==> src/rtl/apb4_master.sv <==
// APB4 initiator bridge: one command in, one SETUP/ACCESS transfer out, one response back.
// A watchdog aborts ACCESS after TIMEOUT wait cycles so a stuck completer cannot hang the requester.
module apb4_master #(
    parameter int unsigned ADDR_WIDTH = 32,
    parameter int unsigned DATA_WIDTH = 32,
    parameter int unsigned TIMEOUT    = 16
) (
    input  logic                    clk,
    input  logic                    rst,
    input  logic                    cmd_valid,
    output logic                    cmd_ready,
    input  logic                    cmd_write,
    input  logic [ADDR_WIDTH-1:0]   cmd_addr,
    input  logic [DATA_WIDTH-1:0]   cmd_wdata,
    input  logic [DATA_WIDTH/8-1:0] cmd_strb,
    input  logic [2:0]              cmd_prot,
    output logic                    rsp_valid,
    input  logic                    rsp_ready,
    output logic [DATA_WIDTH-1:0]   rsp_rdata,
    output logic                    rsp_err,
    output logic                    rsp_timeout,
    output logic [ADDR_WIDTH-1:0]   paddr,
    output logic                    pwrite,
    output logic [DATA_WIDTH-1:0]   pwdata,
    output logic [DATA_WIDTH/8-1:0] pstrb,
    output logic [2:0]              pprot,
    output logic                    psel,
    output logic                    penable,
    input  logic [DATA_WIDTH-1:0]   prdata,
    input  logic                    pready,
    input  logic                    pslverr
);
    localparam int unsigned STRB_W = DATA_WIDTH / 8;
    localparam int unsigned CNT_W  = (TIMEOUT > 0) ? $clog2(TIMEOUT + 1) : 1;

    typedef enum logic [1:0] {
        S_IDLE   = 2'd0,
        S_SETUP  = 2'd1,
        S_ACCESS = 2'd2,
        S_RESP   = 2'd3
    } state_t;

    state_t           r_state;
    state_t           w_next;
    logic [CNT_W-1:0] r_wait_cnt;
    logic             w_cmd_fire;
    logic             w_timeout;

    // Ready is held low during reset so nothing is accepted before the state register settles.
    assign cmd_ready  = (r_state == S_IDLE) && !rst;
    assign w_cmd_fire = cmd_valid && cmd_ready;
    // Fires on the edge that ends the TIMEOUT-th ACCESS cycle with pready still low.
    assign w_timeout  = (TIMEOUT != 0) && !pready
                        && ((32'(r_wait_cnt) + 32'd1) >= TIMEOUT);

    always_ff @(posedge clk) begin
        if (rst) begin
            r_state <= S_IDLE;
        end else begin
            r_state <= w_next;
        end
    end

    always_comb begin
        w_next = r_state;
        case (r_state)
            S_IDLE:   if (w_cmd_fire) w_next = S_SETUP;
            S_SETUP:  w_next = S_ACCESS;
            S_ACCESS: if (pready || w_timeout) w_next = S_RESP;
            S_RESP:   if (rsp_ready) w_next = S_IDLE;
            default:  w_next = S_IDLE;
        endcase
    end

    // Saturating wait-state counter, cleared when a new command is taken.
    always_ff @(posedge clk) begin
        if (rst) begin
            r_wait_cnt <= '0;
        end else if (w_cmd_fire) begin
            r_wait_cnt <= '0;
        end else if ((r_state == S_ACCESS) && !pready && (32'(r_wait_cnt) < TIMEOUT)) begin
            r_wait_cnt <= r_wait_cnt + CNT_W'(1);
        end
    end

    // APB request registers; payload only changes on a command handshake.
    always_ff @(posedge clk) begin
        if (rst) begin
            psel    <= 1'b0;
            penable <= 1'b0;
            paddr   <= '0;
            pwrite  <= 1'b0;
            pwdata  <= '0;
            pstrb   <= '0;
            pprot   <= '0;
        end else begin
            psel    <= (w_next == S_SETUP) || (w_next == S_ACCESS);
            penable <= (w_next == S_ACCESS);
            if (w_cmd_fire) begin
                paddr  <= cmd_addr;
                pwrite <= cmd_write;
                pwdata <= cmd_wdata;
                pstrb  <= cmd_write ? cmd_strb : STRB_W'(0);
                pprot  <= cmd_prot;
            end
        end
    end

    // Response registers; completer data is sampled only when ACCESS meets pready.
    always_ff @(posedge clk) begin
        if (rst) begin
            rsp_valid   <= 1'b0;
            rsp_rdata   <= '0;
            rsp_err     <= 1'b0;
            rsp_timeout <= 1'b0;
        end else begin
            rsp_valid <= (w_next == S_RESP);
            if (r_state == S_ACCESS) begin
                if (pready) begin
                    rsp_rdata   <= pwrite ? DATA_WIDTH'(0) : prdata;
                    rsp_err     <= pslverr;
                    rsp_timeout <= 1'b0;
                end else if (w_timeout) begin
                    rsp_rdata   <= '0;
                    rsp_err     <= 1'b1;
                    rsp_timeout <= 1'b1;
                end
            end
        end
    end

endmodule

==> config.mk <==
export PLATFORM = asap7
export DESIGN_NAME = apb4_master
export DESIGN_NICKNAME = d
export VERILOG_FILES = /design/src/rtl/apb4_master.sv
export SDC_FILE = /design/constraint.sdc
export NUM_CORES = 1
export LEC_CHECK = 0
export ABC_AREA = 1
export CAP_MARGIN = 20
export CORE_ASPECT_RATIO = 1.5
export CORE_MARGIN = 1.2
export CORE_UTILIZATION = 60
export CORNER = TC
export CTS_CLUSTER_DIAMETER = 20
export DETAILED_ROUTE_END_ITERATION = 12
export DONT_BUFFER_PORTS = 1
export GPL_ROUTABILITY_DRIVEN = 1
export PLACE_DENSITY = 0.78
export SETUP_SLACK_MARGIN = 20.0
export SLEW_MARGIN = 20
export SYNTH_ARGS = -nofsm -noshare
export SYNTH_HDL_FRONTEND = slang
export SYNTH_SLANG_ARGS = --single-unit
==> constraint.sdc <==
# times in ps, capacitances in fF
create_clock -name clk -period 730 [get_ports clk]
set_clock_uncertainty 15 [all_clocks]
set_input_delay 109.5 -clock clk [delete_from_list [all_inputs] [get_ports clk]]
set_output_delay 109.5 -clock clk [all_outputs]
set_load 2 [all_outputs]
==> results of run 1 <==
## final timing paths
path / slack (ps) / to / cells after the start
setup / recovery: 299 / paddr[8] / 6
hold / removal: 6 / rsp_rdata[31] / 1
setup reg to reg: 299 / paddr[8] / 6
hold reg to reg: 38 / pwdata[6] / 1
## cells in the mapped netlist (all sizes together)
library cell  number
AND2               6
AND3              33
AO21               6
AO22               5
AOI21            107
BUF               42
DFFHQN           116
INV              126
NAND2             42
NOR2               9
NOR3               1
OA21               3
OAI21            103
## sequential cells by signal (all words and copies together) (netlist names)
register and cells:
r_state 2, pwrite 1, rsp_timeout 1, pwdata 32, psel 1, paddr 32, penable 1, r_wait_cnt 5
rsp_rdata 32, rsp_valid 1, rsp_err 1, pstrb 4, pprot 3
## cell families (layout without fill, tap and decap cells)
logic type	after synthesis	after routing	synth area share, %
compound gates	224	224	33.6
buf+inv	168	162	11.9
flops	116	116	43.8
simple gates	91	91	10.7
## power by group
| group | switching [mW] | total [mW] | internal [mW] |
|---|---|---|---|
| clock network | 0.0824 | 0.246 | 0.164 |
| logic | 0.0354 | 0.0510 | 0.0156 |
| registers | 0.00879 | 0.213 | 0.204 |
| total | 0.127 | 0.510 | 0.384 |
## critical path: stages, from the launching register on
cell and delay (ps):
DFFHQNx1 78, NAND2x2 28, NOR2x2 24, NAND2x2 103, BUFx6f 74, OAI21x1 26
AOI21x1 19
## metal layers
layer / wire, um / GRT usage (%) / vias up
M6: 0 / 0 / 2
M7: 0 / 0 / -
M4: 202 / 6.02 / 132
M3: 658 / 17.6 / 335
M2: 477 / 17.2 / 2336
M5: 148 / 5.85 / 4
M1: - / - / 1866
## area by class of cell
cell class                 count  area [um2]  area share (%)
inverter                     126        5.55            6.68
timing repair buffer           5       0.496           0.596
clock inverter                 7       0.583           0.702
clock buffer                  24        5.50            6.61
sequential                   116        33.8            40.7
multi-input combinational    315        34.2            41.2
tap                          100        2.92            3.51
## metrics by stage
stage | setup WS, ps | cell area, um2 | hold slack [ps] | std cells
floorplan | 428 | 77.3 | 36.4 | 599
global placement | 323 | 77.0 | 37.6 | 662
detailed placement | 319 | 77.0 | 38.0 | 662
CTS | 322 | 83.1 | 5.45 | 693
global route | 285 | 83.1 | 0.806 | 693
finish | 299 | 83.1 | 5.86 | 693
==> flow_summary.ini, run 1 <==
[synth]
ys_warn_count = 1
synth-seq-cells = 116
synthDistinctLibCells = 20
synth_cells = 599
syn_nets = 709
yosysTopAreaCellShare_pct = 43.8
syn_area_um2 = 77.3
ys_seq_area_share_pct = 43.8
yosys-top-cells-area = DFFHQNx1, AOI21x1, OAI21x1
yosys.area.top_type = DFFHQNx1
syn_avg_cell_area_um2 = 0.129

[worst_hold_path]
min_path_type = in2reg
holdCritStartpoint = rst

[cells_and_area]
area_growth_pct = 7.53
antenna_cells = 0
final_cell_mix = INVx1, DFFHQNx1, AOI21x1
layout_commonest_cell = INVx1
drive_gt1_share_pct = 8.60
post-route-util_pct = 67.1
nNetsFinal = 691
nFillCells = 657

[floorplanning]
initial_utilization_pct = 62.4
chipHeight_um = 16.3
core_um2 = 124
fp.dieW_um = 11.7
dieArea_um2 = 190
io_pins = 220
rows = 50

[timing]
tightest_slew_ps = 233
maxSlewHeadroom_pct = 27.1
fin_setup_tns_ps = 0
final_hold_viol_count = 0
fmax_ghz = 2.32
period_needed_ps = 431
maxSlewViolCount = 0
rsz0062_at_grt = no
finalSetupViolCount = 0
period_share_pct = 59.1

[route]
vias_per_cell = 6.75
drtIter0Drc = 95
drtAntennaViolNets = 0
drc_errors = 0
wire_per_inst_um = 2.15
routed_wl_mm = 1.49
dr_total_vias = 4675
drt_first_pass_iters = 4

[grt]
grt_pass1_wl_mm = 2.29
grt_usage_pct = 9.43
grt_max_degree = 65
gr-total-overflow = 0
grt_pass1_vias = 4683

[pwr]
total_power_mw = 0.510
powerDensity_mw_per_mm2 = 6140
leakagePower_nw = 67.2
ir_drop_uv = 1830

[clock_network]
cts_root_buf = BUFx4
cts_setup_buffers = 0
ctsHoldBuffers = 0
cts_max_level = 4
numCtsBuffers = 17
post_cts_resized = 0
clock_sinks = 116
cts_buffer_depth = 2
clock_latency_ps = 82
clk_pin_slew_ps = 14
cts_tree = built

[placed_design]
gp_congestion = 0.536
portBuffers = 0
hpwl_mm = 1.15

[outcome]
outcome = finished, final reports clean

[setup_path]
crit_required_ps = 779
crit_path_start_kind = flop
worstPathArrival_ps = 480
r2r-start = r_state[0]
cp-end-kind = flop
crit_path_start = r_state[0]
path_max_fanout = 64
crit_type = reg2reg

[job]
cap_viol_max_count = 0
Note: power is estimated with default switching activity, not from simulation.
==> run 2, diff against run 1 <==
==> constraint.sdc (replaced) <==
# times in ps, capacitances in fF
create_clock -name clk -period 430 [get_ports clk]
set_clock_uncertainty 15 [all_clocks]
set_input_delay 64.5 -clock clk [delete_from_list [all_inputs] [get_ports clk]]
set_output_delay 64.5 -clock clk [all_outputs]
set_load 2 [all_outputs]
==> run 2 against run 1 <==
  * Routed wire length increased by 18%
  * Global-route usage increased by 1.1 points
  * Critical path depth decreased by 5
  * Sequential power increased by 70%
  * Setup slack got worse by 220 ps
  * Utilization increased by 13 points
  * Clock power increased by 70%
  * Register-to-register slack got worse by 200 ps
  * Combinational power increased to 2.6 times the previous value
  * Critical endpoint is now pwrite
==> flow_summary.ini, run 2 (same netlist as run 1, synthesis figures left out) <==
[outcome]
outcome = finished, final reports clean

[setup_path]
crit_chain = INVx1
r2r-start = r_state[0]
rrSetupSlack_ps = 94
slowest_stage = DFFHQNx1
slowest_delay_ps = 142
reg2reg_depth = 7
crit_type = reg2out
path_max_fanout = 33
crit_path_start = pwrite
crit_required_ps = 351
cp-end-kind = output port
cp_top_family = flip-flops
r2r_end = paddr[26]
crit_path_start_kind = flop
path_buf_inv = 1
worstPathArrival_ps = 274

[floorplanning]
chipHeight_um = 16.3
fp.dieW_um = 11.7
rows = 50
dieArea_um2 = 190
initial_utilization_pct = 62.4
core_um2 = 124
io_pins = 220

[pwr]
leakagePower_nw = 83.0
internal_power_mw = 0.680
ir_drop_uv = 3570
swShare_pct = 25.3
pwr-share-seq_pct = 39.8
powerDensity_mw_per_mm2 = 9210
p_comb_share_pct = 14.4
p_switching_mw = 0.231
clkPwrFrac_pct = 45.8

[grt]
gr-total-overflow = 0
grt_max_degree = 72
grt_usage_pct = 10.6
grt_pass1_vias = 5480
grt_pass1_wl_mm = 2.62

[timing]
tightest_slew_ps = 237
final_hold_viol_count = 0
fin_setup_tns_ps = 0
maxSlewViolCount = 0
period_share_pct = 82.2
finalSetupViolCount = 0
fmax_ghz = 2.83
maxSlewHeadroom_pct = 25.8
rsz0062_at_grt = no
period_needed_ps = 354

[route]
dr_total_vias = 5809
wire_per_inst_um = 1.93
routed_wl_mm = 1.75
drt_first_pass_iters = 4
drtAntennaViolNets = 0
drc_errors = 0
vias_per_cell = 6.41
drtIter0Drc = 57

[clock_network]
cts_buffer_depth = 2
clk_pin_slew_ps = 14
cts_tree = built
numCtsBuffers = 17
cts_max_level = 4
cts_root_buf = BUFx4
clock_sinks = 116
clock_latency_ps = 81

[placed_design]
hpwl_mm = 1.17
portBuffers = 0
gp_congestion = 0.551
numPlacedInstances = 666

[cells_and_area]
layout_commonest_cell = BUFx2
nNetsFinal = 903
antenna_cells = 0
final_cell_mix = BUFx2, INVx1, DFFHQNx1
top_regs = paddr x32, pwdata x32, rsp_rdata x32
drive_gt1_share_pct = 32.8
stdcell_count = 906
area_growth_pct = 27.8

[worst_hold_path]
holdCritStartpoint = pready
min_path_type = in2reg
hold_end = r_wait_cnt[2]
min_delay_path_depth = 3

[job]
cap_viol_max_count = 0
==> run 2: cell count changes in the layout (fill, tap and decap cells not counted), sizes merged <==
cell  change
BUF     +214
INV       -1
==> run 2: through the flow <==
stage | utilization, % | area, um2 | hold slack (ps) | setup slack [ps] | power, mW
finish | 79.7 | 98.8 | 2.73 | 76.4 | 0.910
global route | 79.7 | 98.8 | 0.648 | 60.5 | 0.930
CTS | 75.7 | 93.9 | -29.0 | 69.6 | 0.899
detailed placement | 62.5 | 77.5 | 38.0 | 124 | 0.459
global placement | 62.5 | 77.5 | 37.5 | 131 | 0.458
floorplan | - | 77.3 | 36.4 | 173 | 0.458
==> run 2: final cells by class <==
| class | instances | area (um2) |
|---|---|---|
| inverters | 126 | 5.55 |
| repair buffers | 217 | 16.1 |
| fillers | 517 | 25.1 |
| well taps | 100 | 2.92 |
| clock buffers | 26 | 5.60 |
| multi-input cells | 315 | 34.2 |
| flip-flops and latches | 116 | 33.8 |
| clock inverters | 6 | 0.539 |
==> run 2: power groups by stage <==
| stage | clock, mW | sequential, mW | combinational (mW) |
|---|---|---|---|
| after CTS | 0.421 | 0.362 | 0.116 |
| after detailed placement | 0 | 0.371 | 0.0879 |
| final | 0.417 | 0.362 | 0.131 |
| after floorplan | 0 | 0.368 | 0.0904 |
| after global routing | 0.429 | 0.363 | 0.137 |
| after global placement | 0 | 0.371 | 0.0867 |
==> run 2: per-layer routing <==
layer	routed length [um]	global-route usage (%)
M7	0	0
M2	532	19.7
M6	0	0
M4	201	5.14
M3	876	21.5
M5	139	5.42
==> run 2: worst max path at each step <==
| stage | to | slack (ps) | cells after the start |
|---|---|---|---|
| floorplan | rsp_rdata[10] | 173 | 6 |
| global placement | pwrite | 131 | 6 |
| detailed placement | pstrb[3] | 124 | 6 |
| CTS | pwrite | 70 | 1 |
| global route | pwrite | 61 | 1 |
| finish | pwrite | 76 | 1 |
==> run 2: what timing repair did <==
item,in CTS,in global routing
hold endpoints to repair,114,40
hold buffers,140,68
gates resized for setup,0,0
setup buffers,0,0
